$ cat config.mk
export PLATFORM = ihp-sg13g2
export DESIGN_NAME = alu_32bit
export DESIGN_NICKNAME = d
export VERILOG_FILES = /design/src/rtl/alu_pkg.sv /design/src/rtl/alu_shifter.sv /design/src/rtl/alu_32bit.sv
export SDC_FILE = /design/constraint.sdc
export NUM_CORES = 1
export LEC_CHECK = 0
export CAP_MARGIN = 20
export CORE_MARGIN = 22
export CORE_UTILIZATION = 60
export CTS_CLUSTER_DIAMETER = 30
export DETAILED_ROUTE_END_ITERATION = 8
export DONT_BUFFER_PORTS = 1
export PLACE_DENSITY = 0.8
export SLEW_MARGIN = 40
export SYNTH_ARGS = -nofsm -noshare
export SYNTH_HDL_FRONTEND = slang
export SYNTH_HIERARCHICAL = 1
export SYNTH_SLANG_ARGS = --single-unit
$ cat constraint.sdc
create_clock -name clk -period 6.2 [get_ports clk]
set_clock_uncertainty 0.05 [all_clocks]
set_input_delay 1.24 -clock clk [delete_from_list [all_inputs] [get_ports clk]]
set_output_delay 1.24 -clock clk [all_outputs]
set_load 0.02 [all_outputs]
$ cat src/rtl/alu_pkg.sv
// rtl/alu_pkg.sv - shared width constant and opcode encoding for alu_32bit
package alu_pkg;
   localparam int WIDTH = 32;

   typedef enum logic [2:0] {
      ALU_ADD = 3'b000,
      ALU_SUB = 3'b001,
      ALU_AND = 3'b010,
      ALU_OR  = 3'b011,
      ALU_XOR = 3'b100,
      ALU_SLL = 3'b101,
      ALU_SRL = 3'b110,
      ALU_SLT = 3'b111
   } alu_op_t;
endpackage

$ cat src/rtl/alu_shifter.sv
// rtl/alu_shifter.sv - logarithmic barrel shifter, logical left/right with zero fill
module alu_shifter #(
   parameter int WIDTH = 32,
   parameter int SHAMT_W = $clog2(WIDTH)
) (
   input  logic [WIDTH-1:0]   data,
   input  logic [SHAMT_W-1:0] amount,
   input  logic               right,
   output logic [WIDTH-1:0]   shifted
);

   logic [WIDTH-1:0] stage;

   // one stage per amount bit, each shifting by a power of two
   always_comb begin
      stage = data;
      for (int i = 0; i < SHAMT_W; i++) begin
         if (amount[i]) begin
            stage = right ? (stage >> (1 << i)) : (stage << (1 << i));
         end
      end
      shifted = stage;
   end
endmodule

$ cat src/rtl/alu_32bit.sv
// rtl/alu_32bit.sv - 8-op integer ALU, combinational result plus registered copy
// Status flags are built and registered only when ALU_FLAGS_EN is defined; otherwise tied to 0.
module alu_32bit
   import alu_pkg::*;
#(
   parameter int WIDTH = alu_pkg::WIDTH
) (
   input  logic             clk,
   input  logic             reset,
   input  logic [WIDTH-1:0] operandA,
   input  logic [WIDTH-1:0] operandB,
   input  logic [2:0]       ALUControl,
   input  logic             en,
   output logic [WIDTH-1:0] result,
   output logic [WIDTH-1:0] result_q,
   output logic             zero_q,
   output logic             neg_q,
   output logic             carry_q,
   output logic             ovf_q
);

   localparam int SHAMT_W = $clog2(WIDTH);

   alu_op_t          op;
   logic             is_sub;
   logic [WIDTH-1:0] b_eff;
   logic [WIDTH-1:0] sum;
   logic [WIDTH-1:0] shifted;
   logic             slt;

   assign op     = alu_op_t'(ALUControl);
   assign is_sub = (op == ALU_SUB);
   assign b_eff  = is_sub ? ~operandB : operandB;

`ifdef ALU_FLAGS_EN
   logic carry;
   logic ovf;
   logic is_arith;

   // subtraction is A + ~B + 1, so carry-out doubles as "no borrow"
   assign {carry, sum} = {1'b0, operandA} + {1'b0, b_eff} + {{WIDTH{1'b0}}, is_sub};
   assign ovf = (operandA[WIDTH-1] == b_eff[WIDTH-1]) && (sum[WIDTH-1] != operandA[WIDTH-1]);
   assign is_arith = (op == ALU_ADD) || (op == ALU_SUB);
`else
   assign sum = operandA + b_eff + {{(WIDTH-1){1'b0}}, is_sub};
`endif

   assign slt = $signed(operandA) < $signed(operandB);

   alu_shifter #(.WIDTH(WIDTH), .SHAMT_W(SHAMT_W)) u_shifter (
      .data    (operandA),
      .amount  (operandB[SHAMT_W-1:0]),
      .right   (op == ALU_SRL),
      .shifted (shifted)
   );

   always_comb begin
      result = '0;
      unique case (op)
         ALU_ADD, ALU_SUB: result = sum;
         ALU_AND:          result = operandA & operandB;
         ALU_OR:           result = operandA | operandB;
         ALU_XOR:          result = operandA ^ operandB;
         ALU_SLL, ALU_SRL: result = shifted;
         ALU_SLT:          result = {{(WIDTH-1){1'b0}}, slt};
         default:          result = '0;
      endcase
   end

   always_ff @(posedge clk or posedge reset) begin
      if (reset) begin
         result_q <= '0;
      end else if (en) begin
         result_q <= result;
      end
   end

`ifdef ALU_FLAGS_EN
   always_ff @(posedge clk or posedge reset) begin
      if (reset) begin
         zero_q  <= 1'b0;
         neg_q   <= 1'b0;
         carry_q <= 1'b0;
         ovf_q   <= 1'b0;
      end else if (en) begin
         zero_q  <= (result == '0);
         neg_q   <= result[WIDTH-1];
         carry_q <= is_arith & carry;
         ovf_q   <= is_arith & ovf;
      end
   end
`else
   assign zero_q  = 1'b0;
   assign neg_q   = 1'b0;
   assign carry_q = 1'b0;
   assign ovf_q   = 1'b0;
`endif
endmodule

# After elaboration in Yosys (flattened, before gate mapping)
# Index checks and enable logic that the tools add are counted.
# totals
ff_bits	32
in_bits	70
out_inout_bits	68
word_cells	30
# op_classes
add_sub_neg	2
n_lt_le_gt_ge	1
eq_ne	7
n_mux	12
bitwise	4
n_reduce_logical	3
# ops
operator	count
32-bit two-way mux	11
32-bit one-hot mux with 6 select lines	1
32-bit by 1-bit adder with 32-bit output	1
32-bit adder	1
32-bit bitwise AND	1
32-bit less-than comparator	1
32-bit inverter	1
32-bit OR	1
32-bit bitwise XOR	1
3-bit == test (second input constant)	4
3-bit by 2-bit == test with 1-bit output (second input constant)	2
2-bit OR reduction	2
3-bit by 1-bit == test with 1-bit output (second input constant)	1
3-bit logical NOT	1

# Depth between registers and ports, before layout
# Gate-level depths: netlist of run 1.
# depth
word_depth	12
mapped_depth	22
ltp_nobuf	15

# By module
# The synthesis of run 1 kept the hierarchy.
# by_module_without_submodules
module	instances	cells_each	area_each_um2	seq_area_each_um2
alu_32bit	1	1122	12074.6	1567.6
alu_shifter	1	670	8905.9	0.0

# Least setup slack after synthesis of run 1
# Ideal clock, no wire load.
# synth_timing
kind	input to output
startpoint	input port ALUControl[2]
endpoint	output port result[18]
arrival_time_ps	3481
required_ps	4910
path_slack_ps	1429
stages	19
path_buffers	7
path_cell_list	buf_4 -> inv_1 -> buf_4 -> buf_1 -> buf_1 -> nor3_1 -> buf_16 -> buf_16 -> buf_8 -> mux2_1 -> mux4_1 -> mux2_1 -> o21ai_1 -> and2_1 -> o21ai_1 -> a22oi_1 -> inv_1 -> a221oi_1 -> inv_1
# synth_between
elab_chain_len	12
word_cells_on_any_way	24
cone_classes	2 x add/sub; 7 x eq/ne; 12 x mux; 3 x reduce/logical
# synth_lines
item	line_no	source
from (decl)	alu_32bit.sv:12	input logic [2:0] ALUControl,
3-bit == test (*)	alu_32bit.sv:53	.right (op == ALU_SRL),
32-bit two-way mux	alu_shifter.sv:19	stage = right ? (stage >> (1 << i)) : (stage << (1 << i));
32-bit two-way mux	alu_shifter.sv:18	if (amount[i]) begin
32-bit two-way mux	alu_shifter.sv:19	
32-bit two-way mux	alu_shifter.sv:18	
32-bit two-way mux	alu_shifter.sv:19	
32-bit two-way mux	alu_shifter.sv:18	
32-bit two-way mux	alu_shifter.sv:19	
32-bit two-way mux	alu_shifter.sv:18	
32-bit two-way mux	alu_shifter.sv:19	
32-bit two-way mux (*)	alu_shifter.sv:18	
net shifted[18]	alu_32bit.sv:28	logic [WIDTH-1:0] shifted;
32-bit one-hot mux with 6 select lines (*)	alu_32bit.sv:59	unique case (op)
to (decl)	alu_32bit.sv:14	output logic [WIDTH-1:0] result,
# Mark *: on every way through the listed nets, which the timed path passes. The rest lies on a longest branch.

# Final worst setup path of run 1
# layout_timing
startpoint	input port ALUControl[1]
endpoint	output port result[30]
# layout_between
elab_chain_len	12
word_cells_on_any_way	24
cone_classes	2 x add/sub; 7 x eq/ne; 12 x mux; 3 x reduce/logical
# layout_lines
item	line_no
branches (longest 11 deep; another with 32-bit adder)	-
32-bit one-hot mux with 6 select lines (*)	alu_32bit.sv:59
# Mark *: on every way between the ends.

==> reports/metrics.cfg, run 1 <==
[critical_path]
worstRegToRegCells = 1
cpMaxStageDelayCell = o21ai_1
cp-end-kind = output pin
worstPathMaxFanout = 9
arrival_ns = 4.22
crit_required_ns = 4.91
endpoint = result[30]
path_cells = nand2b_1 -> buf_1 -> buf_1 -> nor4_2 -> nor4_1 -> o21ai_1 -> a21oi_2 -> o21ai_1 -> a221oi_1 -> or4_2 -> o21ai_1 -> a21oi_1 -> o21ai_1 -> nand3_1 -> and3_1 -> mux2_1 -> nand2_1
startpoint = ALUControl[1]
crit_path_frequent_cell = o21ai_1
rr_startpoint = result_q[6]
rrSetupSlack_ns = 5.65
critical-path-max-stage-delay_ns = 0.33
worst_r2r_endpoint = result_q[6]
worst-setup-path-type = in2out
cp-start-kind = input port

[grt]
grt_pass1_vias = 12336
groute.usage.overall = 0.1391
grt_max_degree = 91
grt_antenna_before_repair = 0
gr-total-overflow = 0
grt_pass1_wl_um = 88800

[drt]
wl_um = 58550
drtIter0Drc = 1419
route.detailed.drc = 0
highest_layer = Metal5
metal3_length_um = 27090
postRouteAntennaNets = 0
via_per_inst = 8.036
wl_metal4_um = 5842
vias = 13541
wl_metal2_um = 25050
dr.pass1.iters = 5
detail_route.wl_per_cell_um = 34.75

[synthesis]
syn_area_per_cell_sq_um = 11.71
yosysWarnings = 4
synth.distinct_cells = 40
synth-seq-cells = 32
synth_top_flop_cell = dfrbpq_1
seq_area_frac_synth = 0.07472
syn_inst = 1792
synth_area_sq_um = 20980

[cells_and_area]
layout_common_cells = o21ai_1, nand2_1, nor2_1
top_register = result_q
n_fill_cell = 2024
nets = 1757
largest_reg_flops = 32
areaGrowthSynthToFinish_pct = -6.070
drive_gt1_frac = 0.02315
num_antenna_cells = 0
final_common_cell = o21ai_1
reg_top3 = result_q (32)
stdcell_count = 1685

[clock_tree]
clockBufferDepth = 2
cts_root_buf = buf_8
cts_tree = built
cts_buffers = 9
insertion_delay_ns = 0.17
cts_sinks = 32
cts.clk_slew.worst_paths_ns = 0.03
postCtsHoldBufs = 0
ctsResizeCount = 0
post-cts-setup-buffer-count = 0
h-tree-depth = 3

[floorplan]
coreArea_sq_um = 34580
well_tap_count = 0
dieArea_sq_um = 53370
start_util = 0.6067
rows = 49
fp.dieH_um = 231.0
io_pins = 138
die_w_um = 231.0

[timing]
setup_viol = 0
drv_fanout = 0
layout_worst_path_cycle_share = 0.8880
fin_crit_ns = 5.505
tightest_slew_ns = 0.8589
rsz0062_at_grt = no
fmax_mhz = 181.6
slew_violations = 0
slew_headroom = 0.6574
setup_tns_ns = 0
hold_viol = 0

[placed_design]
dp_cells = 1676
dp_hpwl_um = 44760
place.gp.congestion = 0.6228
port-buffer-count = 0

[job]
drv_cap = 0

[pwr]
power.density_nw_per_um2 = 56.37
p_leak_nw = 1011
irDropWorstVdd_mv = 1.868

[hold_path]
min_path_type = reg2reg

[status]
outcome = finished, final reports clean

## worst min path at each step
stage            startpoint            to  cells after the start
2_1_floorplan  result_q[16]  result_q[16]                      2
3_3_place_gp   result_q[26]  result_q[26]                      2
3_5_place_dp   result_q[23]  result_q[23]                      2
4_1_cts        result_q[26]  result_q[26]                      2
5_1_grt        result_q[26]  result_q[26]                      2
6_report       result_q[26]  result_q[26]                      2
## metal layers
| layer | GRT usage | vias up |
|---|---|---|
| Metal3 | 0.2285 | 1083 |
| Metal4 | 0.007825 | 60 |
| Metal2 | 0.3290 | 6228 |
| Metal5 | 0.002312 | - |
| Metal1 | - | 6170 |
## cells in the mapped netlist (16+ instances only)
master      n  area share
o21ai_1   214       0.093
buf_8      19       0.021
a21oi_1   155       0.067
mux4_1     48       0.087
inv_1      87       0.023
nor2b_1    23      0.0099
a22oi_1    80       0.041
xor2_1     27       0.019
nand3_1    60       0.026
xnor2_1    90       0.062
and2_1     40       0.017
nand2_1   166       0.057
a221oi_1   59       0.041
dfrbpq_1   32       0.075
mux2_1    131        0.11
buf_2      36       0.016
nor2_1    162       0.056
a21o_1     31       0.019
nor3_1     38       0.016
nor4_1     16      0.0083
buf_1     137       0.047
nand2b_1   47       0.020
## cells by family after synthesis
| family | share of synthesized area |
|---|---|
| xor gates and xnor gates | 0.08095 |
| and+or+nand+nor | 0.2497 |
| buffers and inverters | 0.1306 |
| AOI/OAI and AO/OA | 0.2633 |
| other | 0.0003459 |
| muxes | 0.2005 |
| DFF | 0.07472 |
## per-stage QoR
step           hold slack (ns)  setup WS, ns  utilization  area, sq um  total power [mW]
6_report                0.3109        0.6946       0.5699        19710             1.111
5_1_grt                 0.3283        0.3909       0.5699        19710             1.169
4_1_cts                 0.3152        0.7199       0.5699        19710             1.099
3_5_place_dp            0.3060        0.7250       0.5638        19500            0.9252
3_3_place_gp            0.3035        0.8239       0.5638        19500            0.9132
2_1_floorplan           0.2841         1.429            -        21010            0.8836
## area by class of cell
cell class              count  area, sq um  share of cell area
tie cells                   4        29.03            0.001473
multi-input cells        1457        16670              0.8457
repair buffers             93        736.6             0.03737
clock buffers               9        212.3             0.01077
flip-flops and latches     32         1568             0.07954
inverters                  90        495.3             0.02513
## report_power, final
group / switching [mW] / internal, mW / total (mW)
Clock: 0.0655 / 0.106 / 0.173
Combinational: 0.326 / 0.244 / 0.571
Sequential: 0.0395 / 0.328 / 0.368
Total: 0.431 / 0.679 / 1.11
## worst max-delay path: cells and delay by family
| kind | cells | cell delay [ns] |
|---|---|---|
| AOI/OAI and AO/OA | 7 | 1.39 |
| and+or+nand+nor | 7 | 1.04 |
| buffers and inverters | 2 | 0.37 |
| muxes | 1 | 0.15 |
Power figures use the tool's default switching activity.
==> run 2: changes to the inputs <==
SYNTH_HIERARCHICAL = not set   (was 1)
==> reports/metrics.cfg, run 2 <==
[status]
outcome = finished, final reports clean

[critical_path]
path_cells = nand2b_2 -> nor2_2 -> buf_1 -> a21oi_1 -> a221oi_1 -> buf_1 -> or4_1 -> nand3_1 -> a21o_1 -> o21ai_1 -> a22oi_1 -> o21ai_1 -> nand4_1 -> a21oi_1
cp_num_buf_inv = 2
worst-setup-path-type = in2out
startpoint = ALUControl[2]
arrival_ns = 4.15
worstPathMaxFanout = 39
crit_family = compound AO/OA/AOI/OAI gates
crit_cells = 14
cp-end-kind = output pin
critical-path-max-stage-delay_ns = 0.35
cp-start-kind = input port
cpMaxStageDelayCell = nand3_1
worstRegToRegCells = 3
crit_required_ns = 4.91
rr_startpoint = result_q[18]

[timing]
fin_crit_ns = 5.436
drv_fanout = 0
rsz0062_at_grt = no
hold_viol = 0
slew_violations = 0
tightest_slew_ns = 0.5616
fmax_mhz = 184.0
setup_viol = 0
worst_slack_ns = 0.7639
setup_tns_ns = 0
slew_headroom = 0.7760
layout_worst_path_cycle_share = 0.8768

[grt]
grt_pass1_vias = 11931
grt_max_degree = 92
gr-total-overflow = 0
groute.usage.overall = 0.1418
grt_pass1_wl_um = 86370
grt_antenna_before_repair = 0

[synthesis]
yosysWarnings = 1
synth.distinct_cells = 39
synth-seq-cells = 32
synth.most_common_cell = o21ai_1
synth_area_leaders = mux2_1, o21ai_1, a21oi_1
synth_area_sq_um = 20580
seq_area_frac_synth = 0.07619
yosysTopAreaCellShare = 0.1358
yosys-top-cells-count = o21ai_1, a21oi_1, buf_1
syn_inst = 1827
syn_area_per_cell_sq_um = 11.26
synth_largest_area_cell = mux2_1
synth_top_flop_cell = dfrbpq_1

[floorplan]
die_w_um = 229.2
coreArea_sq_um = 33530
io_pins = 138
fp.dieH_um = 229.2
rows = 48
start_util = 0.6137
well_tap_count = 0
dieArea_sq_um = 52530

[pwr]
pwr-share-comb = 0.519
p_seq_frac = 0.328
power.density_nw_per_um2 = 58.30
clkPwrFrac = 0.154
p_sw_uw = 441.6
switching_share = 0.3971
irDropWorstVdd_mv = 1.295
power_mw = 1.112
p_int_uw = 669.6
p_leak_nw = 980.0

[placed_design]
dp_hpwl_um = 45430
pre_cts_ws_ns = 0.7542
port-buffer-count = 0
place.gp.congestion = 0.5654

[cells_and_area]
reg_top3 = result_q (32)
ff_latch_area_sq_um = 1568
top_register = result_q
n_fill_cell = 1962
drive_gt1_frac = 0.01559
num_antenna_cells = 0
layout_common_cells = o21ai_1, a21oi_1, nand2_1
multi_input_area_sq_um = 16320
areaGrowthSynthToFinish_pct = -7.292
largest_reg_flops = 32
nets = 1740
final_common_cell = o21ai_1

[clock_tree]
post-cts-setup-buffer-count = 0
cts_buffers = 9
cts_sinks = 32
cts.clk_slew.worst_paths_ns = 0.03
ctsResizeCount = 0
cts_tree = built
insertion_delay_ns = 0.17
cts_root_buf = buf_8
clockBufferDepth = 2
postCtsHoldBufs = 0
h-tree-depth = 3

[drt]
dr.pass1.iters = 5
vias = 13470
postRouteAntennaNets = 0
via_per_inst = 8.076
drtIter0Drc = 1447
route.detailed.drc = 0
wl_um = 57930
detail_route.wl_per_cell_um = 34.73

[hold_path]
min_from = result_q[15]
hold_depth = 2
min_path_type = reg2reg

[job]
drv_cap = 0

run 2: cell type report:
class | instances | share of cell area
Inverter | 67 | 0.01950
Timing Repair Buffer | 79 | 0.03006
Tie cell | 4 | 0.001522
Multi-Input combinational cell | 1477 | 0.8556
Sequential cell | 32 | 0.08218
Clock buffer | 9 | 0.01113
run 2: worst paths after layout:
path | end | slack, ns
worst min register to register | result_q[15] | 0.32
worst max register to register | result_q[18] | 5.46
min in group asynchronous | result_q[28] | 1.23
worst max-delay path | result[21] | 0.76
max in group asynchronous | result_q[11] | 4.09
worst min-delay path | result_q[15] | 0.32
run 2: metrics by stage:
step                area (sq um)  hold slack, ns    util  std cells
floorplan                  20600          0.2797       -       1830
CTS                        19080          0.3247  0.5689       1668
finish                     19080          0.3212  0.5689       1668
global placement           18860          0.3114  0.5626       1659
global route               19080          0.3462  0.5689       1668
detailed placement         18860          0.3157  0.5626       1659
run 2: power groups by stage:
stage / clock, mW / combinational, mW / sequential, mW
finish: 0.171 / 0.577 / 0.364
global route: 0.182 / 0.620 / 0.369
CTS: 0.172 / 0.562 / 0.366
detailed placement: 0 / 0.560 / 0.368
global placement: 0 / 0.548 / 0.367
floorplan: 0 / 0.527 / 0.357
run 2: cell families after synthesis:
logic type,Yosys count,share of synthesized area
other cells,1,0.0003528
mux,181,0.1858
simple gates,671,0.2823
buf+inv,317,0.1303
flops,32,0.07619
compound gates,541,0.2658
xor+xnor,84,0.05926
run 2: layer usage:
layer,wire length (um),GRT usage
Metal5,368,0.0006003
Metal4,6412,0.007556
Metal3,27090,0.2317
Metal2,24060,0.3397
run 2: worst min-delay path: stages (launching register included):
cell and delay (ns):
dfrbpq_1 0.22, inv_1 0.05, a22oi_1 0.06
